This run uses the ASAP7 PDK with modified .lib files. The gates' delay, capacitance and power values were changed, so the results differ from those of the original ASAP7. The other PDK files (.lef, .gds, wire RC) are unchanged.

**src/rtl/fft_pkg.sv**
```systemverilog
// Shared constants, sequencer state encoding and the load-order address permutation
// used by the 32-point radix-2 FFT sequencer.
package fft_pkg;

   localparam int N              = 32;
   localparam int LOG2N          = 5;
   localparam int BFLY_PER_STAGE = N / 2;
   localparam int LAST_STAGE     = LOG2N - 1;

   typedef enum logic [2:0] {
      IDLE,
      LOAD,
      COMPUTE,
      DRAIN,
      UNLOAD
   } state_t;

   // Samples land in bit-reversed slots so the in-place DIT passes leave results in natural order.
   function automatic logic [LOG2N-1:0] bitrev5(input logic [LOG2N-1:0] x);
      return {x[0], x[1], x[2], x[3], x[4]};
   endfunction

endpackage

```
**src/rtl/fft_wb_delay.sv**
```systemverilog
// Fixed-depth delay line that carries butterfly issue info to the write-back port.
// Cleared asynchronously so an aborted transform can never emit a late write.
module fft_wb_delay #(
   parameter int DEPTH = 3,
   parameter int WIDTH = 11
) (
   input  logic             clk,
   input  logic             reset,
   input  logic [WIDTH-1:0] d,
   output logic [WIDTH-1:0] q
);

   logic [DEPTH-1:0][WIDTH-1:0] pipe;

   generate
      if (DEPTH == 1) begin : g_one
         always_ff @(posedge clk or posedge reset) begin
            if (reset) pipe <= '0;
            else       pipe[0] <= d;
         end
      end else begin : g_many
         always_ff @(posedge clk or posedge reset) begin
            if (reset) pipe <= '0;
            else       pipe <= {pipe[DEPTH-2:0], d};
         end
      end
   endgenerate

   assign q = pipe[DEPTH-1];

endmodule

```
**src/rtl/fft_sequencer.sv**
```systemverilog
// Control sequencer for an in-place 32-point radix-2 FFT: loads samples in bit-reversed
// order, issues 5 stages of 16 butterflies with write-back drain, then unloads in order.
module fft_sequencer
   import fft_pkg::*;
#(
   parameter int BFLY_LAT = 3
) (
   input  logic             clk,
   input  logic             reset,
   input  logic             start,
   output logic             busy,
   output logic             done,
   input  logic             in_valid,
   output logic             in_ready,
   output logic             load_we,
   output logic [LOG2N-1:0] load_addr,
   output logic             bfly_issue,
   output logic [LOG2N-1:0] rd_addr_a,
   output logic [LOG2N-1:0] rd_addr_b,
   output logic [3:0]       twiddle_addr,
   output logic             wr_en,
   output logic [LOG2N-1:0] wr_addr_a,
   output logic [LOG2N-1:0] wr_addr_b,
   output logic [2:0]       stage,
   output logic             out_valid,
   input  logic             out_ready,
   output logic [LOG2N-1:0] out_addr,
   output logic             out_last
);

   localparam logic [3:0]       DRAIN_LAST = 4'(BFLY_LAT - 1);
   localparam logic [3:0]       J_LAST     = 4'(BFLY_PER_STAGE - 1);
   localparam logic [LOG2N-1:0] K_LAST     = LOG2N'(N - 1);
   localparam logic [2:0]       S_LAST     = 3'(LAST_STAGE);

   state_t           state, state_nxt;
   logic [2:0]       stage_q;
   logic [3:0]       j_q;
   logic [LOG2N-1:0] k_q;
   logic [3:0]       d_q;
   logic             done_q;

   logic [LOG2N-1:0] bf_h, bf_lo, bf_hi;
   logic [2*LOG2N:0] wb_q;

   always_ff @(posedge clk or posedge reset) begin
      if (reset) state <= IDLE;
      else       state <= state_nxt;
   end

   // Butterfly j of stage s pairs (j>>s)*2h + j%h with its partner h above; h = 2^s.
   always_comb begin
      bf_h  = LOG2N'(1) << stage_q;
      bf_lo = {1'b0, j_q} & (bf_h - LOG2N'(1));
      bf_hi = ({1'b0, j_q} >> stage_q) << (stage_q + 3'd1);
   end

   always_comb begin
      state_nxt    = state;
      busy         = 1'b0;
      in_ready     = 1'b0;
      load_we      = 1'b0;
      load_addr    = '0;
      bfly_issue   = 1'b0;
      rd_addr_a    = '0;
      rd_addr_b    = '0;
      twiddle_addr = '0;
      out_valid    = 1'b0;
      out_addr     = '0;
      out_last     = 1'b0;
      case (state)
         IDLE: begin
            if (start) state_nxt = LOAD;
         end
         LOAD: begin
            busy      = 1'b1;
            in_ready  = 1'b1;
            load_we   = in_valid;
            load_addr = bitrev5(k_q);
            if (in_valid && k_q == K_LAST) state_nxt = COMPUTE;
         end
         COMPUTE: begin
            busy         = 1'b1;
            bfly_issue   = 1'b1;
            rd_addr_a    = bf_hi | bf_lo;
            rd_addr_b    = bf_hi | bf_lo | bf_h;
            twiddle_addr = 4'(bf_lo << (3'd4 - stage_q));
            if (j_q == J_LAST) state_nxt = DRAIN;
         end
         DRAIN: begin
            // Hold off the next stage until the last write-back of this one has landed.
            busy = 1'b1;
            if (d_q == DRAIN_LAST) state_nxt = (stage_q == S_LAST) ? UNLOAD : COMPUTE;
         end
         UNLOAD: begin
            busy      = 1'b1;
            out_valid = 1'b1;
            out_addr  = k_q;
            out_last  = (k_q == K_LAST);
            if (out_ready && k_q == K_LAST) state_nxt = IDLE;
         end
         default: state_nxt = IDLE;
      endcase
   end

   // k is shared by LOAD and UNLOAD; the natural 5-bit rollover clears it on phase exit.
   always_ff @(posedge clk or posedge reset) begin
      if (reset) begin
         stage_q <= '0;
         j_q     <= '0;
         k_q     <= '0;
         d_q     <= '0;
         done_q  <= 1'b0;
      end else begin
         done_q <= (state == UNLOAD) && out_ready && (k_q == K_LAST);
         case (state)
            LOAD: begin
               if (in_valid) k_q <= k_q + LOG2N'(1);
            end
            COMPUTE: begin
               j_q <= j_q + 4'd1;
               d_q <= '0;
            end
            DRAIN: begin
               if (d_q == DRAIN_LAST) begin
                  d_q     <= '0;
                  stage_q <= (stage_q == S_LAST) ? 3'd0 : stage_q + 3'd1;
               end else begin
                  d_q <= d_q + 4'd1;
               end
            end
            UNLOAD: begin
               if (out_ready) k_q <= k_q + LOG2N'(1);
            end
            default: ;
         endcase
      end
   end

   fft_wb_delay #(
      .DEPTH (BFLY_LAT),
      .WIDTH (2*LOG2N + 1)
   ) u_wb_delay (
      .clk   (clk),
      .reset (reset),
      .d     ({bfly_issue, rd_addr_a, rd_addr_b}),
      .q     (wb_q)
   );

   assign {wr_en, wr_addr_a, wr_addr_b} = wb_q;
   assign stage = stage_q;
   assign done  = done_q;

endmodule

```
**config.mk**
```make
export PLATFORM = asap7
export DESIGN_NAME = fft_sequencer
export DESIGN_NICKNAME = d
export VERILOG_FILES = /design/src/rtl/fft_pkg.sv /design/src/rtl/fft_wb_delay.sv /design/src/rtl/fft_sequencer.sv
export SDC_FILE = /design/constraint.sdc
export NUM_CORES = 1
export LEC_CHECK = 0
export CAP_MARGIN = 30
export CORE_UTILIZATION = 40
export CORNER = TC
export DETAILED_ROUTE_END_ITERATION = 7
export DONT_BUFFER_PORTS = 1
export GPL_TIMING_DRIVEN = 0
export PLACE_DENSITY = 0.63
export SLEW_MARGIN = 20
export SYNTH_ARGS = -nofsm -noshare
export SYNTH_HDL_FRONTEND = slang
export SYNTH_HIERARCHICAL = 1
export SYNTH_MINIMUM_KEEP_SIZE = 0
export SYNTH_SLANG_ARGS = --single-unit
export TC_NLDM_LIB_FILES = /design/modified/asap7sc7p5t_AO_RVT_TT_nldm_211120.lib /design/modified/asap7sc7p5t_INVBUF_RVT_TT_nldm_220122.lib /design/modified/asap7sc7p5t_OA_RVT_TT_nldm_211120.lib /design/modified/asap7sc7p5t_SIMPLE_RVT_TT_nldm_211120.lib /design/modified/asap7sc7p5t_SEQ_RVT_TT_nldm_220123.lib
```
**constraint.sdc**
```tcl
# times in ps, capacitances in fF
create_clock -name clk -period 306 [get_ports clk]
set_input_delay 45.9 -clock clk [delete_from_list [all_inputs] [get_ports clk]]
set_output_delay 45.9 -clock clk [all_outputs]
set_load 1 [all_outputs]
```
**asap7_excerpts/config.mk**
```make
# Excerpt of asap7/config.mk
# A value set with ?= is a default, which the design's own settings replace.
export DONT_USE_CELLS          = *x1p*_ASAP7* *xp*_ASAP7*
export DONT_USE_CELLS          += SDF* ICG*
export IO_PLACER_H             ?= M4
export IO_PLACER_V             ?= M5
export PLACE_DENSITY ?= 0.60
export MIN_ROUTING_LAYER       ?= M2
export MIN_CLK_ROUTING_LAYER   ?= M4
export MAX_ROUTING_LAYER       ?= M7
```
**asap7_excerpts/tech.lef**
```lef
# Excerpt of asap7/lef/asap7_tech_1x_201209.lef
LAYER M2
  TYPE ROUTING ;
  DIRECTION HORIZONTAL ;
  WIDTH 0.018 ;
  PITCH 0.045 0.036 ;
END M2
LAYER M3
  TYPE ROUTING ;
  DIRECTION VERTICAL ;
  PITCH 0.036 ;
  WIDTH 0.018 ;
END M3
LAYER M4
  TYPE ROUTING ;
  DIRECTION HORIZONTAL ;
  PITCH 0.048 ;
  WIDTH 0.024 ;
END M4
LAYER M5
  TYPE ROUTING ;
  DIRECTION VERTICAL ;
  PITCH 0.048 ;
  WIDTH 0.024 ;
END M5
LAYER M6
  TYPE ROUTING ;
  DIRECTION HORIZONTAL ;
  PITCH 0.064 ;
  WIDTH 0.032 ;
END M6
LAYER M7
  TYPE ROUTING ;
  DIRECTION VERTICAL ;
  PITCH 0.064 ;
  WIDTH 0.032 ;
  TYPE ROUTING ;
  DIRECTION VERTICAL ;
END M7
# Excerpt of asap7/lef/asap7sc7p5t_28_R_1x_220121a.lef
SITE asap7sc7p5t
  CLASS CORE ;
  SIZE 0.054 BY 0.270 ;
END asap7sc7p5t
```
**asap7_excerpts/setRC.tcl**
```tcl
# Excerpt of asap7/setRC.tcl
# Resistance in kohm and capacitance in fF, per um of wire. Final timing uses extracted values instead.
set_layer_rc -layer M2 -resistance 4.62311E-02 -capacitance 1.84542E-01
set_layer_rc -layer M3 -resistance 3.63251E-02 -capacitance 1.53955E-01
set_layer_rc -layer M4 -resistance 2.03083E-02 -capacitance 1.89434E-01
set_layer_rc -layer M5 -resistance 1.93005E-02 -capacitance 1.71593E-01
set_layer_rc -layer M6 -resistance 1.18619E-02 -capacitance 1.76146E-01
set_layer_rc -layer M7 -resistance 1.25311E-02 -capacitance 1.47030E-01
set_wire_rc -signal -resistance 3.23151E-02 -capacitance 1.73323E-01
set_wire_rc -clock -resistance 5.13971E-02 -capacitance 1.44549E-01
```
**asap7_excerpts/modified/cells.lib**
```liberty
/* modified .lib (not the original values) */
/* Excerpt of the modified library that the flow read. It holds, for a selection of cell families,
   the type with the most instances after synthesis of run 1. It also covers part of the worst setup
   path after synthesis of run 1. Delay tables are given for some arcs of that path, cut to the rows
   and columns near its slews and loads. The other tables are samples, cut to their first index
   points. Units and nominal conditions, the same in each file, are given once. Other cells,
   attributes and tables are omitted. */
/* /design/modified/asap7sc7p5t_AO_RVT_TT_nldm_211120.lib (modified) */
library (asap7sc7p5t_AO_RVT_TT_nldm_211120) {
  delay_model : table_lookup;
  capacitive_load_unit (1,ff);
  leakage_power_unit : "1pW";
  time_unit : "1ps";
  voltage_unit : "1V";
  nom_voltage : 0.7;
  lu_table_template (delay_template_7x7_x1) {
    variable_1 : input_net_transition;
    variable_2 : total_output_net_capacitance;
  }
  cell (AO21x1_ASAP7_75t_R) {
    area : 0.08748;
    leakage_power () {
      value : 99.4931;
    }
    pin (Y) {
      direction : output;
      function : "(A1 * A2) + (B)";
      max_capacitance : 46.08;
      timing () {
        related_pin : "A1";
        timing_sense : positive_unate;
        timing_type : combinational;
        cell_rise (delay_template_7x7_x1) {
          index_1 ("5, 10");
          index_2 ("0.72, 1.44, 2.88");
          values ( \
            "16.9968, 20.3328, 26.3947", \
            "18.1262, 21.4606, 27.5169" \
          );
        }
      }
    }
    pin (A1) {
      direction : input;
      capacitance : 0.66167;
      rise_capacitance : 0.66167;
      fall_capacitance : 0.6515;
    }
    pin (A2) {
      direction : input;
      capacitance : 0.678324;
      rise_capacitance : 0.678324;
      fall_capacitance : 0.677836;
    }
    pin (B) {
      direction : input;
      capacitance : 0.679177;
      rise_capacitance : 0.671767;
      fall_capacitance : 0.679177;
    }
  }
}
/* /design/modified/asap7sc7p5t_INVBUF_RVT_TT_nldm_220122.lib (modified) */
library (asap7sc7p5t_INVBUF_RVT_TT_nldm_211120) {
  lu_table_template (delay_template_7x7_x1) {
    variable_1 : input_net_transition;
    variable_2 : total_output_net_capacitance;
  }
  power_lut_template (power_template_7x7_x1) {
    variable_1 : input_transition_time;
    variable_2 : total_output_net_capacitance;
  }
  cell (BUFx2_ASAP7_75t_R) {
    area : 0.0729;
    leakage_power () {
      value : 144.612;
    }
    pin (Y) {
      direction : output;
      function : "A";
      max_capacitance : 92.16;
      internal_power () {
        related_pin : "A";
        rise_power (power_template_7x7_x1) {
          index_1 ("5, 10, 20");
          index_2 ("1.44, 2.88");
          values ( \
            "0.267641, 0.28044", \
            "0.262028, 0.273764", \
            "0.250344, 0.257836" \
          );
        }
      }
    }
    pin (A) {
      direction : input;
      capacitance : 0.480851;
      rise_capacitance : 0.480851;
      fall_capacitance : 0.480807;
    }
  }
  cell (BUFx3_ASAP7_75t_R) {
    area : 0.08748;
    pin (Y) {
      direction : output;
      function : "A";
      max_capacitance : 92.16;
      timing () {
        related_pin : "A";
        timing_sense : positive_unate;
        timing_type : combinational;
        cell_rise (delay_template_7x7_x1) {
          index_1 ("5, 10, 20, 40, 80");
          index_2 ("2.88, 5.76, 11.52");
          values ( \
            "24.8402, 30.75, 41.7763", \
            "27.3043, 33.2105, 44.2492", \
            "31.8788, 37.7454, 48.6657", \
            "39.2966, 45.2613, 56.3192", \
            "49.3613, 55.3813, 66.4478" \
          );
        }
      }
    }
    pin (A) {
      direction : input;
      capacitance : 0.566631;
      rise_capacitance : 0.566631;
      fall_capacitance : 0.566609;
    }
  }
  cell (INVx1_ASAP7_75t_R) {
    area : 0.04374;
    pin (Y) {
      direction : output;
      function : "!A";
      max_capacitance : 46.08;
      timing () {
        related_pin : "A";
        timing_sense : negative_unate;
        timing_type : combinational;
        cell_fall (delay_template_7x7_x1) {
          index_1 ("20, 40");
          index_2 ("1.44, 2.88, 5.76");
          values ( \
            "11.9031, 16.3775, 24.6503", \
            "15.8621, 21.879, 31.1936" \
          );
        }
      }
    }
    pin (A) {
      direction : input;
      capacitance : 0.719116;
      rise_capacitance : 0.719116;
      fall_capacitance : 0.718791;
    }
  }
  cell (INVx2_ASAP7_75t_R) {
    area : 0.05832;
    leakage_power () {
      value : 50.1358;
    }
    pin (Y) {
      direction : output;
      function : "!A";
      max_capacitance : 92.16;
      timing () {
        related_pin : "A";
        timing_sense : negative_unate;
        timing_type : combinational;
        cell_rise (delay_template_7x7_x1) {
          index_1 ("20, 40");
          index_2 ("5.76, 11.52, 23.04");
          values ( \
            "18.4946, 28.5805, 48.7484", \
            "24.752, 35.2442, 55.3396" \
          );
        }
      }
      internal_power () {
        related_pin : "A";
        rise_power (power_template_7x7_x1) {
          index_1 ("5, 10, 20");
          index_2 ("1.44, 2.88");
          values ( \
            "0.230765, 0.237473", \
            "0.218658, 0.224117", \
            "0.217082, 0.220049" \
          );
        }
      }
    }
    pin (A) {
      direction : input;
      capacitance : 1.38366;
      rise_capacitance : 1.38366;
      fall_capacitance : 1.38227;
    }
  }
}
/* /design/modified/asap7sc7p5t_OA_RVT_TT_nldm_211120.lib (modified) */
library (asap7sc7p5t_OA_RVT_TT_nldm_211120) {
  lu_table_template (delay_template_7x7_x1) {
    variable_1 : input_net_transition;
    variable_2 : total_output_net_capacitance;
  }
  cell (OA21x2_ASAP7_75t_R) {
    area : 0.10206;
    leakage_power () {
      value : 110.25;
    }
    pin (Y) {
      direction : output;
      function : "(A1 * B) + (A2 * B)";
      max_capacitance : 92.16;
      timing () {
        related_pin : "A1";
        timing_sense : positive_unate;
        timing_type : combinational;
        cell_rise (delay_template_7x7_x1) {
          index_1 ("5, 10");
          index_2 ("1.44, 2.88, 5.76");
          values ( \
            "30.2903, 35.5863, 44.7784", \
            "32.4743, 37.7667, 46.9475" \
          );
        }
      }
    }
    pin (A1) {
      direction : input;
      capacitance : 0.676714;
      rise_capacitance : 0.667517;
      fall_capacitance : 0.676714;
    }
    pin (A2) {
      direction : input;
      capacitance : 0.713567;
      rise_capacitance : 0.712387;
      fall_capacitance : 0.713567;
    }
    pin (B) {
      direction : input;
      capacitance : 0.698638;
      rise_capacitance : 0.698638;
      fall_capacitance : 0.689435;
    }
  }
}
/* /design/modified/asap7sc7p5t_SIMPLE_RVT_TT_nldm_211120.lib (modified) */
library (asap7sc7p5t_SIMPLE_RVT_TT_nldm_211120) {
  lu_table_template (delay_template_7x7_x1) {
    variable_1 : input_net_transition;
    variable_2 : total_output_net_capacitance;
  }
  cell (AND2x2_ASAP7_75t_R) {
    area : 0.08748;
    leakage_power () {
      value : 148.288;
    }
    pin (Y) {
      direction : output;
      function : "(A * B)";
      max_capacitance : 92.16;
    }
    pin (A) {
      direction : input;
      capacitance : 0.492993;
      rise_capacitance : 0.492993;
      fall_capacitance : 0.479505;
    }
    pin (B) {
      direction : input;
      capacitance : 0.536848;
      rise_capacitance : 0.536546;
      fall_capacitance : 0.536848;
    }
  }
  cell (AND3x1_ASAP7_75t_R) {
    area : 0.08748;
    pin (Y) {
      direction : output;
      function : "(A * B * C)";
      max_capacitance : 46.08;
      timing () {
        related_pin : "B";
        timing_sense : positive_unate;
        timing_type : combinational;
        cell_rise (delay_template_7x7_x1) {
          index_1 ("10, 20, 40");
          index_2 ("0.72, 1.44, 2.88");
          values ( \
            "21.2081, 24.4985, 30.1768", \
            "23.1985, 26.47, 32.1403", \
            "26.6251, 30.0088, 35.7655" \
          );
        }
      }
    }
    pin (A) {
      direction : input;
      capacitance : 0.60155;
      rise_capacitance : 0.600884;
      fall_capacitance : 0.60155;
    }
    pin (B) {
      direction : input;
      capacitance : 0.564075;
      rise_capacitance : 0.564075;
      fall_capacitance : 0.551923;
    }
    pin (C) {
      direction : input;
      capacitance : 0.563336;
      rise_capacitance : 0.563336;
      fall_capacitance : 0.550063;
    }
  }
  cell (NAND2x1_ASAP7_75t_R) {
    area : 0.08748;
    leakage_power () {
      value : 83.9367;
    }
    pin (Y) {
      direction : output;
      function : "(!A) + (!B)";
      max_capacitance : 46.08;
      timing () {
        related_pin : "A";
        timing_sense : negative_unate;
        timing_type : combinational;
        cell_rise (delay_template_7x7_x1) {
          index_1 ("5, 10, 20");
          index_2 ("0.72, 1.44");
          values ( \
            "8.30168, 10.673", \
            "9.674, 12.1232", \
            "12.6006, 15.0036" \
          );
        }
      }
    }
    pin (A) {
      direction : input;
      capacitance : 0.970379;
      rise_capacitance : 0.970379;
      fall_capacitance : 0.934892;
    }
    pin (B) {
      direction : input;
      capacitance : 0.970524;
      rise_capacitance : 0.969066;
      fall_capacitance : 0.970524;
    }
  }
  cell (NOR2x1_ASAP7_75t_R) {
    area : 0.08748;
    leakage_power () {
      value : 71.3946;
    }
    pin (Y) {
      direction : output;
      function : "(!A * !B)";
      max_capacitance : 46.08;
      timing () {
        related_pin : "A";
        timing_sense : negative_unate;
        timing_type : combinational;
        cell_rise (delay_template_7x7_x1) {
          index_1 ("5, 10");
          index_2 ("0.72, 1.44");
          values ( \
            "8.07165, 10.5117", \
            "9.37932, 11.8386" \
          );
        }
      }
    }
    pin (A) {
      direction : input;
      capacitance : 0.971319;
      rise_capacitance : 0.934831;
      fall_capacitance : 0.971319;
    }
    pin (B) {
      direction : input;
      capacitance : 0.986665;
      rise_capacitance : 0.986665;
      fall_capacitance : 0.984269;
    }
  }
  cell (OR3x1_ASAP7_75t_R) {
    area : 0.08748;
    leakage_power () {
      value : 95.8229;
    }
    pin (Y) {
      direction : output;
      function : "(A) + (B) + (C)";
      max_capacitance : 46.08;
      timing () {
        related_pin : "C";
        timing_sense : positive_unate;
        timing_type : combinational;
        cell_fall (delay_template_7x7_x1) {
          index_1 ("20, 40");
          index_2 ("2.88, 5.76, 11.52");
          values ( \
            "35.7983, 44.8588, 61.6977", \
            "39.1109, 48.1459, 65.0196" \
          );
        }
      }
    }
    pin (A) {
      direction : input;
      capacitance : 0.644745;
      rise_capacitance : 0.644745;
      fall_capacitance : 0.642459;
    }
    pin (B) {
      direction : input;
      capacitance : 0.602838;
      rise_capacitance : 0.5905;
      fall_capacitance : 0.602838;
    }
    pin (C) {
      direction : input;
      capacitance : 0.603149;
      rise_capacitance : 0.589661;
      fall_capacitance : 0.603149;
    }
  }
  cell (TIEHIx1_ASAP7_75t_R) {
    area : 0.04374;
    leakage_power () {
      value : 0.5261;
    }
    pin (H) {
      direction : output;
      function : "1";
    }
  }
  cell (XNOR2x2_ASAP7_75t_R) {
    area : 0.16038;
    leakage_power () {
      value : 205.787;
    }
    pin (Y) {
      direction : output;
      function : "(A * B) + (!A * !B)";
      max_capacitance : 92.16;
      timing () {
        related_pin : "A";
        timing_sense : positive_unate;
        timing_type : combinational;
        when : "B";
        cell_rise (delay_template_7x7_x1) {
          index_1 ("5, 10, 20");
          index_2 ("1.44, 2.88, 5.76");
          values ( \
            "28.377, 33.166, 41.3903", \
            "29.8732, 34.6616, 42.8875", \
            "32.7864, 37.559, 45.7543" \
          );
        }
      }
    }
    pin (A) {
      direction : input;
      capacitance : 1.25472;
      rise_capacitance : 1.24923;
      fall_capacitance : 1.25472;
    }
    pin (B) {
      direction : input;
      capacitance : 1.21305;
      rise_capacitance : 1.21305;
      fall_capacitance : 1.07814;
    }
  }
}
/* /design/modified/asap7sc7p5t_SEQ_RVT_TT_nldm_220123.lib (modified) */
library (asap7sc7p5t_SEQ_RVT_TT_nldm_220123) {
  lu_table_template (delay_template_7x7) {
    variable_1 : input_net_transition;
    variable_2 : total_output_net_capacitance;
  }
  power_lut_template (passive_power_template_7x1) {
    variable_1 : input_transition_time;
  }
  cell (DFFASRHQNx1_ASAP7_75t_R) {
    area : 0.37908;
    leakage_power () {
      value : 297.212;
    }
    pin (QN) {
      direction : output;
      function : "IQN";
      max_capacitance : 46.08;
      timing () {
        related_pin : "CLK";
        timing_sense : non_unate;
        timing_type : rising_edge;
        cell_rise (delay_template_7x7) {
          index_1 ("5, 10, 20");
          index_2 ("0.72, 1.44");
          values ( \
            "57.9532, 63.814", \
            "59.9021, 65.761", \
            "63.6937, 69.5722" \
          );
        }
      }
    }
    pin (CLK) {
      direction : input;
      capacitance : 0.407351;
      rise_capacitance : 0.407351;
      fall_capacitance : 0.405764;
      internal_power () {
        when : "(!D * !RESETN * !SETN * !QN)";
        rise_power (passive_power_template_7x1) {
          index_1 ("5, 10");
          values ( \
            "0.38183, 0.377674" \
          );
        }
      }
    }
    pin (D) {
      direction : input;
      capacitance : 0.494278;
      rise_capacitance : 0.494278;
      fall_capacitance : 0.491704;
    }
    pin (RESETN) {
      direction : input;
      capacitance : 0.651015;
      rise_capacitance : 0.651015;
      fall_capacitance : 0.648845;
    }
    pin (SETN) {
      direction : input;
      capacitance : 0.949916;
      rise_capacitance : 0.947971;
      fall_capacitance : 0.949916;
    }
    ff (IQN,IQNN) {
      clear : "!SETN";
      clocked_on : "CLK";
      next_state : "!D";
      preset : "!RESETN";
    }
  }
}
```
Results with the modified .lib:
Yosys cells after proc, flatten, opt, wreduce, memory -nomap -nowiden
Cells that the tools add are included.

Flip-flop bits (word level): 53. Word-level logic and storage cells: 72.

Add/subtract/negate cells: 6. Equal/unequal tests: 15. Shift-type cells: 4. Multiplexer cells: 24. Bitwise operators: 3. Reductions and logical operators: 11.

Operators with widths (number): $mux 5 (6); $mux 3 (7); $pmux 3 s5 (1); $ne 2x2->1 const B (7); $or 5x5->5 (2); $pmux 5 s2 (1); $add 4x1->4 const B (2); $mux 4 (2); $pmux 4 s2 (1); $eq 3x2->1 const B (2); $eq 3x3->1 const B (2); $mux 1 (6); $add 5x1->5 const B (1); $and 4x5->5 (1); $eq 5x5->1 const B (1); $reduce_and 5->1 (1); $shl 1x3->5 const A (1); $shl 5x3->4 (1); $shl 5x3->5 (1); $shr 4x3->5 (1); $sub 5x1->5 const B (1); $eq 4x2->1 const B (1); $eq 4x4->1 const B (1); $logic_and 1x1->1 (4); 8 further kinds (9).

Logic depth before layout (Yosys ltp)
Gate-level depths: netlist of run 1.

Depth in word-level cells: 6. Mapped depth: 7. Depth with buffers taken out: 6.

By module
Netlist of run 1, hierarchy kept.

Modules (own cells, without submodules): fft_sequencer (instances 1, cells each 174, area each 21.870 um^2, seq. area each 7.582 um^2); fft_wb_delay (instances 1, cells each 79, area each 15.338 um^2, seq. area each 12.510 um^2).

Worst setup path before layout of run 1
OpenSTA, ideal clock, no wires.

Path kind: register to output. Start point: register state[0]. End point: output port twiddle_addr[0]. Data arrival time: 245.7 ps. Required time: 260.1 ps. Setup slack: 14.4 ps. Stages on the path, launching flop included: 7. Path through: DFFASRHQNx1 BUFx3 INVx1 OR3x1 INVx2 BUFx3 AND3x1.

Longest elaborated chain between the ends: 2.

Ends and longest elaborated chain: from (decl) (line fft_sequencer.sv:36) `state_t state, state_nxt;`; from (signal assigned) (line fft_sequencer.sv:48) `else state <= state_nxt;`; $eq 3x2->1 (line fft_sequencer.sv:71) `case (state)`; $mux 4 (line fft_sequencer.sv:71); to (decl) (line fft_sequencer.sv:20) `output logic [3:0] twiddle_addr,`.

No other way between the ends.

Final worst setup path of run 1
Start point: register stage_q[1], in the netlist stage[1]. End point: output port rd_addr_b[1].

Longest elaborated chain between the ends: 6. Elaborated cells between the ends (all ways): 9.

Ends and longest elaborated chain: from (decl) (line fft_sequencer.sv:37) `logic [2:0] stage_q;`; from (signal assigned) (line fft_sequencer.sv:127) `stage_q <= (stage_q == S_LAST) ? 3'd0 : stage_q + 3'd1;`; $shl 1x3->5 (line fft_sequencer.sv:53) `bf_h = LOG2N'(1) << stage_q;`; $sub 5x1->5 (line fft_sequencer.sv:54) `bf_lo = {1'b0, j_q} & (bf_h - LOG2N'(1));`; $and 4x5->5 (line fft_sequencer.sv:54); $or 5x5->5 (line fft_sequencer.sv:86) `rd_addr_b = bf_hi | bf_lo | bf_h;`; $or 5x5->5 * (line fft_sequencer.sv:86); $mux 5 * (line fft_sequencer.sv:71); to (decl) (line fft_sequencer.sv:19) `output logic [LOG2N-1:0] rd_addr_b,`.

Every way passes the cells marked *; elsewhere a longest branch is shown, timed or not.

The excerpt's cells in the synthesized netlist of run 1
Cells by type: DFFASRHQNx1 (number 53, total area 20.091 um^2); INVx2 (number 36, total area 2.100 um^2); INVx1 (number 22, total area 0.962 um^2); BUFx2 (number 18, total area 1.312 um^2); AND2x2 (number 14, total area 1.225 um^2); AND3x1 (number 13, total area 1.137 um^2); AO21x1 (number 13, total area 1.137 um^2); NAND2x1 (number 10, total area 0.875 um^2); NOR2x1 (number 9, total area 0.787 um^2); OR3x1 (number 9, total area 0.787 um^2); XNOR2x2 (number 5, total area 0.802 um^2); OA21x2 (number 5, total area 0.510 um^2); BUFx3 (number 2, total area 0.175 um^2); TIEHIx1 (number 2, total area 0.087 um^2); other types (21) (number 42, total area 5.220 um^2); total (number 253, total area 37.208 um^2).

Worst setup path after synthesis of run 1, arc by arc
OpenSTA, ideal clock, no wires.

Path kind: register to output. Launch clock arrival: 0.0 ps.

Arcs: DFFASRHQNx1 (pins CLK -> QN, transitions rise -> rise, input transition 0.0 ps, load 0.57 fF, arc delay 54.8 ps, output arrival 54.8 ps); BUFx3 (pins A -> Y, transitions rise -> rise, input transition 19.8 ps, load 5.31 fF, arc delay 36.8 ps, output arrival 91.5 ps); INVx1 (pins A -> Y, transitions rise -> fall, input transition 27.8 ps, load 3.01 fF, arc delay 18.9 ps, output arrival 110.4 ps); OR3x1 (pins C -> Y, transitions fall -> fall, input transition 22.8 ps, load 4.53 fF, arc delay 41.4 ps, output arrival 151.9 ps); INVx2 (pins A -> Y, transitions fall -> rise, input transition 32.2 ps, load 6.46 fF, arc delay 23.6 ps, output arrival 175.4 ps); BUFx3 (pins A -> Y, transitions rise -> rise, input transition 30.4 ps, load 6.68 fF, arc delay 43.4 ps, output arrival 218.8 ps); AND3x1 (pins B -> Y, transitions rise -> rise, input transition 33.6 ps, load 1.00 fF, arc delay 26.8 ps, output arrival 245.7 ps).

Data arrival time: 245.7 ps. Required time: 260.1 ps. Setup slack: 14.4 ps.

Results with the modified .lib:
==> results.md, run 1 <==
* Post-synthesis cell type count at 35
* Row count at 35
* Global Route Usage Sum at 0.0580
* WHS at 13.1 ps
* Worst R2R Start: state[0]
* Num Clock Sinks at 53
* Clock buffer count from CTS at 5
* TritonCTS clock tree: built
* Largest area contributor in the netlist: DFFASRHQNx1
* Unrepaired setup endpoints after global routing: yes
* Rel. slew slack at 0.472
* R2R depth at 7
* Syn Area/Cell at 0.147 sq um
* Final worst setup slack at -60.0 ps
* Wire per inst at 1.50 um
* Via/cell ratio at 5.54
* Switching part of the total power at 0.338
* Worst path required time at 260 ps
* Die Span Y at 11.6 um
* Wirelength, routed at 617 um
* Synth top area cells: DFFASRHQNx1 (54%), INVx2 (5.6%), BUFx2 (3.5%)
* Cell-internal power at 776 uW
* Logic pwr share at 0.511
* Startpoint types: register
* Clock power frac at 0.083
* Kind of critical path: reg -> out
* Seq cells post-synth at 53
* Core Footprint at 90.8 sq um
* Setup crit end kind: primary output
* Area share of the largest cell type after synthesis at 0.540
* Post-DP HPWL at 440 um
* Cells after Synth at 253
* DRC errors left at 0
* Ratio of cells with drive above 1 in the final layout at 0.415
* P_sw at 396 uW
* Tmin final at 366 ps
* Placement Cell Area at 41.5 sq um
* Synthesized cell area at 37.2 sq um
* RePlAce Congestion at 0.526
* Antenna cell count at 0
* Final Cycle Share at 1.20
* First-pass GRT wire length at 1.02 mm
* Seq/Total Area, Yosys at 0.540
* Hold WC Path Type: in -> async
* Clock Latency Late Sink at 85 ps
* Commonest cells after routing, fill and taps aside: DFFASRHQNx1 (53), TIEHIx1 (53), INVx2 (37)
* CP Max Fanout at 9
* Port bufs at 0
* Pleak at 0.0287 uW
* Vias in the first global route at 2,236
* Clock Skew at 10.7 ps
* Status: complete, but fails checks
* Worst reg2reg setup slack at -22 ps
* Final nets at 346
* Worst IR Drop VDD at 5710 uV
* Gr ovfl total at 0
* Clock-pin slew on the worst setup and hold paths at 71 ps
* Routed Antenna Nets at 0
* R2R Path End: k_q[4]
* Violated checks: negative setup slack
* Die ar. at 136 sq um
* Slew Viols, Final at 0
* Largest net degree at the start of global routing at 34
* Clock tree buffer depth at 2
* DR vias at 2,282
* Fin. Hold Viols at 0
* I/O pins at 50
* Sequential Power Share at 0.406
* Chip width at 11.6 um
* Ys Warns at 33
* Max frequency at 2730 MHz
* Root Buffer: BUFx2
* Power per cell area at 25,700 mW/mm^2
* Critical Path AT at 320 ps
* Max-Cap Viols at 0
* Worst-Margin Slew at 169 ps
* Area grow syn2layout at 22.7%
* Initial Util at 0.410
* First drt pass iteration count at 2
* Iter 0 DRT Violations at 54
* Post-route cell area at 45.7 sq um
* Htree depth at 2
* Final setup viols at 36
==> per-stage QoR <==
stage	cells	total power [uW]	worst slack, ps	TNS [ps]	util
CTS	405	1150	-61.4	-1313	0.492
floorplan	304	916	14.4	0	-
global placement	374	959	-10.9	-65.3	0.457
finish	412	1170	-60.0	-1159	0.503
detailed placement	374	965	-12.6	-78.7	0.457
global route	412	1210	-71.9	-1569	0.503
==> kinds of logic after synthesis <==
group / Yosys count / share of synthesized area
buffers and inverters: 83 / 0.139
and+or+nand+nor: 70 / 0.171
DFF: 53 / 0.540
AOI/OAI and AO/OA: 36 / 0.107
xor gates and xnor gates: 9 / 0.0400
other: 2 / 0.00235
==> cells in the mapped netlist, drive strengths merged <==
cell,number
AO22,2
OR5,1
OA211,1
AO21,14
AND3,14
OR4,2
AND4,8
BUF,23
NOR2,9
OAI22,1
AND2,14
AOI221,1
AO32,5
AOI21,4
OR3,10
TIEHI,2
DFFASRHQN,53
INV,60
XNOR2,8
OA31,1
OA21,5
NAND2,10
OAI21,2
XOR2,1
OR2,2
==> critical path: stages (launching register included) <==
cell         delay, ps
DFFASRHQNx1         90
INVx2               25
OA21x2              45
OA21x2              42
AO21x1              31
==> power by group through the flow <==
stage / combinational (uW) / clock (uW) / sequential (uW)
6_report: 599 / 97.6 / 475
2_1_floorplan: 438 / 0 / 478
3_5_place_dp: 482 / 0 / 483
4_1_cts: 571 / 99.7 / 475
3_3_place_gp: 478 / 0 / 482
5_1_grt: 625 / 105 / 481
==> worst max path at each step <==
stage	startpoint	to	slack [ps]	cells past startpoint
floorplan	state[0]	twiddle_addr[0]	14	6
global placement	state[0]	twiddle_addr[0]	-11	6
detailed placement	state[0]	twiddle_addr[0]	-13	6
CTS	stage[1]	rd_addr_b[2]	-61	5
global route	state[0]	rd_addr_b[1]	-72	6
finish	stage[1]	rd_addr_b[1]	-60	4
==> registers in the layout (all words and copies together) (netlist names) <==
name	flops
k_q	5
u_wb_delay/q	11
d_q	4
state	3
stage	3
u_wb_delay/pipe	22
done	1
j_q	4
==> final cells by class <==
type	count	area (sq um)
Clock inverter	3	0.262
Fill cell	509	45.2
Tap cell	70	2.04
Buffer	21	2.04
Sequential cell	53	20.1
Timing Repair Buffer	32	3.03
Tie cell	53	2.32
Multi-Input combinational cell	115	12.1
Clock buffer	5	0.365
Inverter	60	3.40
==> layer usage <==
metal | wire length, um | up-vias | share of wire | track usage
M7 | 0 | - | 0 | 0
M6 | 0 | 0 | 0 | 0
M5 | 33 | 0 | 0.053 | 0.0223
M4 | 49 | 41 | 0.079 | 0.0213
M3 | 333 | 100 | 0.54 | 0.126
M2 | 201 | 1248 | 0.33 | 0.113
M1 | - | 893 | - | -
==> what timing repair did <==
| action | in CTS | in global routing |
|---|---|---|
| hold buffers | 8 | 2 |
| pin swaps | 6 | 2 |
| setup endpoints to repair | 36 | 37 |
| setup buffers | 17 | 5 |
| hold endpoints to repair | 56 | 1 |
| gates resized for setup | 20 | 11 |
Power figures use the tool's default switching activity.
==> inputs of run 2 (changes only) <==
CAP_MARGIN = 40   (was 30)
CORE_ASPECT_RATIO = 0.9   (was not set)
Results with the modified .lib:
==> run 2 against run 1 <==
The flow still finishes with violations (negative setup slack). Count of clock-buffer cells in the layout did not move. Via count grew 1.2%. Sequential share of layout area is 0.17 points lower. Critical path type unchanged. Largest cell class unchanged. Largest power group unchanged. Highest routed layer unchanged.
==> results.md, run 2 (synthesis results as in run 1) <==
* Post-Place Cells at 370 (was 374)
* Initial Util at 0.414 (was 0.410)
* Routed Antenna Nets at 0 (unchanged)
* Post-Layout Cell Count at 410 (was 412)
* CP Max Fanout at 7 (was 9)
* Largest net degree at the start of global routing at 34 (unchanged)
* Violated checks: negative setup slack (unchanged)
* Startpoint types: register (unchanged)
* Worst R2R Start: state[2] (was state[0])
* Worst IR Drop VDD at 6200 uV (was 5710 uV)
* Hold WC Path Type: in -> async (unchanged)
* DR vias at 2,310 (was 2,282)
* Die ar. at 136 sq um (about the same)
* Max FFs per register at 22 (unchanged)
* Ratio of cells with drive above 1 in the final layout at 0.419 (was 0.415)
* Fin. Hold Viols at 0 (unchanged)
* Htree depth at 2 (unchanged)
* Global Route Usage Sum at 0.0585 (was 0.0580)
* First drt pass iteration count at 3 (was 2)
* Core Footprint at 90.0 sq um (was 90.8 sq um)
* M4 wire length at 61 um (was 49 um)
* Num Clock Sinks at 53 (unchanged)
* Critical Path AT at 317 ps (was 320 ps)
* Largest register by flop count: u_wb_delay/pipe (unchanged)
* WL M3 at 317 um (was 333 um)
* Rel. slew slack at 0.471 (was 0.472)
* Final worst setup slack at -56.8 ps (was -60.0 ps)
* Clock Skew at 10.4 ps (was 10.7 ps)
* Tmin final at 363 ps (was 366 ps)
* I/O pins at 50 (unchanged)
* R2R depth at 10 (was 7)
* Max frequency at 2760 MHz (was 2730 MHz)
* Wire per inst at 1.51 um (was 1.50 um)
* Clock tree buffer depth at 2 (unchanged)
* Status: complete, but fails checks (unchanged)
* Wl on M2 at 209 um (was 201 um)
* Commonest cells after routing, fill and taps aside: DFFASRHQNx1 (53), TIEHIx1 (53), INVx2 (39) (was DFFASRHQNx1 (53), TIEHIx1 (53), INVx2 (37))
* Via/cell ratio at 5.63 (was 5.54)
* Antenna cell count at 0 (unchanged)
* Pleak at 0.0293 uW (was 0.0287 uW)
* Clock buffer count from CTS at 5 (unchanged)
* DRC errors left at 0 (unchanged)
* Crit path from: state[0] (was stage[1])
* Final Cycle Share at 1.19 (was 1.20)
* Wirelength, routed at 621 um (was 617 um)
* R2R Path End: state[0] (was k_q[4])
* Iter 0 DRT Violations at 48 (was 54)
* Root Buffer: BUFx2 (unchanged)
* Row count at 33 (was 35)
* Kind of critical path: reg -> out (unchanged)
* Clock Latency Late Sink at 83 ps (was 85 ps)
* RePlAce Congestion at 0.548 (was 0.526)
* Vias in the first global route at 2,180 (was 2,236)
* Setup crit end kind: primary output (unchanged)
* Worst reg2reg setup slack at -26 ps (was -22 ps)
* Max-Cap Viols at 0 (unchanged)
* Worst-Margin Slew at 169 ps (about the same)
* First-pass GRT wire length at 1.02 mm (about the same)
* Die Span Y at 11.1 um (was 11.6 um)
* Storage cell area at 20.1 sq um (unchanged)
* Post-DP HPWL at 445 um (was 440 um)
* Unrepaired setup endpoints after global routing: yes (unchanged)
* Dpl ws at -11.7 ps (was -12.6 ps)
* Gr ovfl total at 0 (unchanged)
* Multi-input gate area at 12.1 sq um (about the same)
* Port bufs at 0 (unchanged)
* Clock-pin slew on the worst setup and hold paths at 68 ps (was 71 ps)
* Slew Viols, Final at 0 (unchanged)
* Power per cell area at 26,100 mW/mm^2 (was 25,700 mW/mm^2)
* FILL cells at 482 (was 509)
* Worst path required time at 260 ps (about the same)
* Area grow syn2layout at 23.2% (was 22.7%)
* Chip width at 12.2 um (was 11.6 um)
* Final setup viols at 38 (was 36)
* Final nets at 348 (was 346)
* TritonCTS clock tree: built (unchanged)
## run 2: worst max path at each step
stage / to / slack, ps / cells after the start
CTS: rd_addr_b[1] / -60 / 4
global placement: twiddle_addr[0] / -11 / 6
finish: rd_addr_b[1] / -57 / 6
floorplan: twiddle_addr[0] / 14 / 6
global route: rd_addr_b[1] / -72 / 4
detailed placement: twiddle_addr[0] / -12 / 6
## run 2: through the flow
step | hold WS, ps | instance area, sq um | setup TNS [ps] | util | total power, uW
2_1_floorplan | 47.0 | 39.4 | 0 | - | 916
3_3_place_gp | 49.6 | 41.4 | -63.5 | 0.460 | 960
3_5_place_dp | 50.0 | 41.4 | -69.8 | 0.460 | 966
4_1_cts | 12.8 | 45.6 | -1255 | 0.507 | 1190
5_1_grt | 13.3 | 45.8 | -1708 | 0.509 | 1240
6_report | 13.7 | 45.8 | -1233 | 0.509 | 1190
## run 2: worst max-delay path, stage by stage (launching register included)
cell         delay (ps)
DFFASRHQNx1          77
BUFx6f               31
INVx4                 7
OR3x2                35
INVx3                15
OA21x2               43
AO21x1               26
## run 2: repair_timing
item                                   CTS  global route
pin swaps                               14             7
setup endpoints to repair               35            40
resized for setup                       27             4
gates cloned                             2             0
hold buffers                             8             0
endpoints found under the hold margin   57             0
setup buffers                           23             1
## run 2: cell type report
type | count | area share
clock buffers | 5 | 0.00795
repair inverters | 1 | 0.000955
multi-input cells | 115 | 0.263
plain buffers | 21 | 0.0458
tie cells | 53 | 0.0506
repair buffers | 33 | 0.0716
inverters | 60 | 0.0738
clock inverters | 3 | 0.00573
well taps | 66 | 0.0420
flip-flops and latches | 53 | 0.438
## run 2: report_power, final
group / switching, uW / total, uW / internal (uW)
sequential: 57.5 / 476 / 418
combinational: 277 / 623 / 346
clock: 63.8 / 96.2 / 32.4
total: 398 / 1190 / 797
## run 2: per-layer routing
metal	vias to the layer above	track usage	share of wire
M7	-	0	0
M6	0	0	0
M5	0	0.0201	0.053
M4	41	0.0246	0.098
M3	123	0.125	0.51
M2	1252	0.115	0.34
M1	894	-	-
==> inputs of run 3 (changes only) <==
CTS_BUF_LIST = BUFx16f_ASAP7_75t_R   (was not set)
Results with the modified .lib:
==> run 3 against run 2 <==
Largest cell class unchanged. Total power rose by 14%. The flow still finishes with violations (negative setup slack). Critical path depth did not move. Sequential power rose by 0.8%. Critical endpoint unchanged.
==> results.md, run 3 (synthesis results as in run 1) <==
* Power per cell area at 29,000 mW/mm^2 (was 26,100 mW/mm^2)
* Antenna cell count at 0 (unchanged)
* Vias in the first global route at 2,119 (was 2,180)
* Wirelength, routed at 621 um (unchanged)
* First-pass GRT wire length at 1.00 mm (was 1.02 mm)
* Gr ovfl total at 0 (unchanged)
* RePlAce Congestion at 0.548 (unchanged)
* Chip width at 12.2 um (unchanged)
* Largest net degree at the start of global routing at 34 (unchanged)
* R2R depth at 8 (was 10)
* TritonCTS clock tree: built (unchanged)
* Htree depth at 2 (unchanged)
* Clock Skew at 3.99 ps (was 10.4 ps)
* Violated checks: negative setup slack (unchanged)
* FILL cells at 461 (was 482)
* Worst R2R Start: state[2] (unchanged)
* Clock Latency Late Sink at 58 ps (was 83 ps)
* Pwr Total at 1360 uW (was 1190 uW)
* Clock buffer count from CTS at 5 (unchanged)
* Largest register by flop count: u_wb_delay/pipe (unchanged)
* Setup crit end kind: primary output (unchanged)
* Rel. slew slack at 0.564 (was 0.471)
* Root Buffer: BUFx16f (was BUFx2)
* Unrepaired setup endpoints after global routing: yes (unchanged)
* Via/cell ratio at 5.69 (was 5.63)
* Final worst setup slack at -19.0 ps (was -56.8 ps)
* Storage cell area at 20.1 sq um (unchanged)
* Row count at 33 (unchanged)
* Num Clock Sinks at 53 (unchanged)
* Post-Place Cells at 370 (unchanged)
* CP Max Fanout at 7 (unchanged)
* I/O pins at 50 (unchanged)
* Worst IR Drop VDD at 8760 uV (was 6200 uV)
* Setup TNS at -164 ps (was -1233 ps)
* Worst reg2reg setup slack at -9 ps (was -26 ps)
* Post-DP HPWL at 445 um (unchanged)
* Clock tree buffer depth at 2 (unchanged)
* R2R Path End: k_q[4] (was state[0])
* Slew Viols, Final at 0 (unchanged)
* Final nets at 344 (was 348)
* First drt pass iteration count at 4 (was 3)
* Worst hold start: out_ready
* Final setup viols at 16 (was 38)
* Worst-Margin Slew at 140 ps (was 169 ps)
* Max-Cap Viols at 0 (unchanged)
* Tmin final at 325 ps (was 363 ps)
* Commonest cells after routing, fill and taps aside: DFFASRHQNx1 (53), TIEHIx1 (53), INVx2 (37) (was DFFASRHQNx1 (53), TIEHIx1 (53), INVx2 (39))
* Clock-pin slew on the worst setup and hold paths at 15 ps (was 68 ps)
* DR vias at 2,310 (unchanged)
* Die Span Y at 11.1 um (unchanged)
* Startpoint types: register (unchanged)
* Depth of the worst hold-timing path at 2
* WHS at 11.4 ps (was 13.7 ps)
* Worst path required time at 260 ps (about the same)
* Port bufs at 0 (unchanged)
* Final Cycle Share at 1.06 (was 1.19)
* Die ar. at 136 sq um (unchanged)
* Hold path endpoint: done
* Max frequency at 3080 MHz (was 2760 MHz)
* Pleak at 0.0317 uW (was 0.0293 uW)
* Hold WC Path Type: in -> reg (was in -> async)
* Post-Layout Cell Count at 406 (was 410)
* Wire per inst at 1.53 um (was 1.51 um)
* Multi-input gate area at 12.3 sq um (was 12.1 sq um)
* Ratio of cells with drive above 1 in the final layout at 0.412 (was 0.419)
* Initial Util at 0.414 (unchanged)
* Dpl ws at -11.7 ps (unchanged)
* Max FFs per register at 22 (unchanged)
* Global Route Usage Sum at 0.0581 (was 0.0585)
* Area grow syn2layout at 26.2% (was 23.2%)
* Fin. Hold Viols at 0 (unchanged)
* Routed Antenna Nets at 0 (unchanged)
* DRC errors left at 0 (unchanged)
* Kind of critical path: reg -> out (unchanged)
* Iter 0 DRT Violations at 45 (was 48)
* Status: complete, but fails checks (unchanged)
* Critical Path AT at 279 ps (was 317 ps)
* Core Footprint at 90.0 sq um (unchanged)
-- run 3: changes by cell type in the layout (fill, tap and decap cells not counted), moves of 2 or more --
cell and delta:
AND2x2 -4, BUFx3 +5, INVx2 -2, BUFx16f +5, AND2x4 +4, BUFx2 -12
-- run 3: through the flow --
stage	util	cell area, sq um
floorplan	-	39.4
global placement	0.460	41.4
detailed placement	0.460	41.4
CTS	0.512	46.1
global route	0.522	47.0
finish	0.522	47.0
-- run 3: timing repair --
| item | 4_1_cts | 5_1_grt |
|---|---|---|
| hold buffers | 2 | 0 |
| setup buffers | 21 | 6 |
| endpoints found under the setup margin | 15 | 23 |
| gates resized for setup | 29 | 7 |
| endpoints found under the hold margin | 54 | 0 |
| pin swaps | 10 | 2 |
| gates cloned | 1 | 0 |
-- run 3: worst max path at each step --
stage / startpoint / end / slack, ps / depth (start not counted)
after global routing: state[2] / rd_addr_b[1] / -27 / 6
after global placement: state[0] / twiddle_addr[0] / -11 / 6
after detailed placement: state[0] / twiddle_addr[0] / -12 / 6
final: state[2] / rd_addr_b[1] / -19 / 6
after floorplan: state[0] / twiddle_addr[0] / 14 / 6
after CTS: stage[2] / rd_addr_b[1] / -20 / 4
-- run 3: worst max-delay path: stages, from the launching register on --
cell and delay, ps:
DFFASRHQNx1 65, BUFx6f 31, INVx5 6, OR3x2 35
INVx3 14, OA21x2 42, AO21x1 26
-- run 3: where the power goes --
group | switching, uW | internal [uW] | leakage (uW)
clock | 74.8 | 179 | 0.00286
sequential | 57.8 | 422 | 0.00866
combinational | 280 | 348 | 0.0202
-- run 3: area by class of cell --
class	instances	share of cell area
Inverter	60	0.0723
Buffer	21	0.0438
Timing Repair inverter	1	0.000931
Timing Repair Buffer	29	0.0621
Multi-Input combinational cell	115	0.263
Tap cell	66	0.0410
Tie cell	53	0.0494
Clock inverter	3	0.00559
Sequential cell	53	0.428
Clock buffer	5	0.0342
-- run 3: layer usage --
layer | routed length, um | vias to the layer above | GRT usage
M1 | - | 886 | -
M2 | 209 | 1243 | 0.115
M6 | 0 | 0 | 0
M7 | 0 | - | 0
M3 | 313 | 143 | 0.119
M5 | 37 | 0 | 0.0250
M4 | 60 | 38 | 0.0252
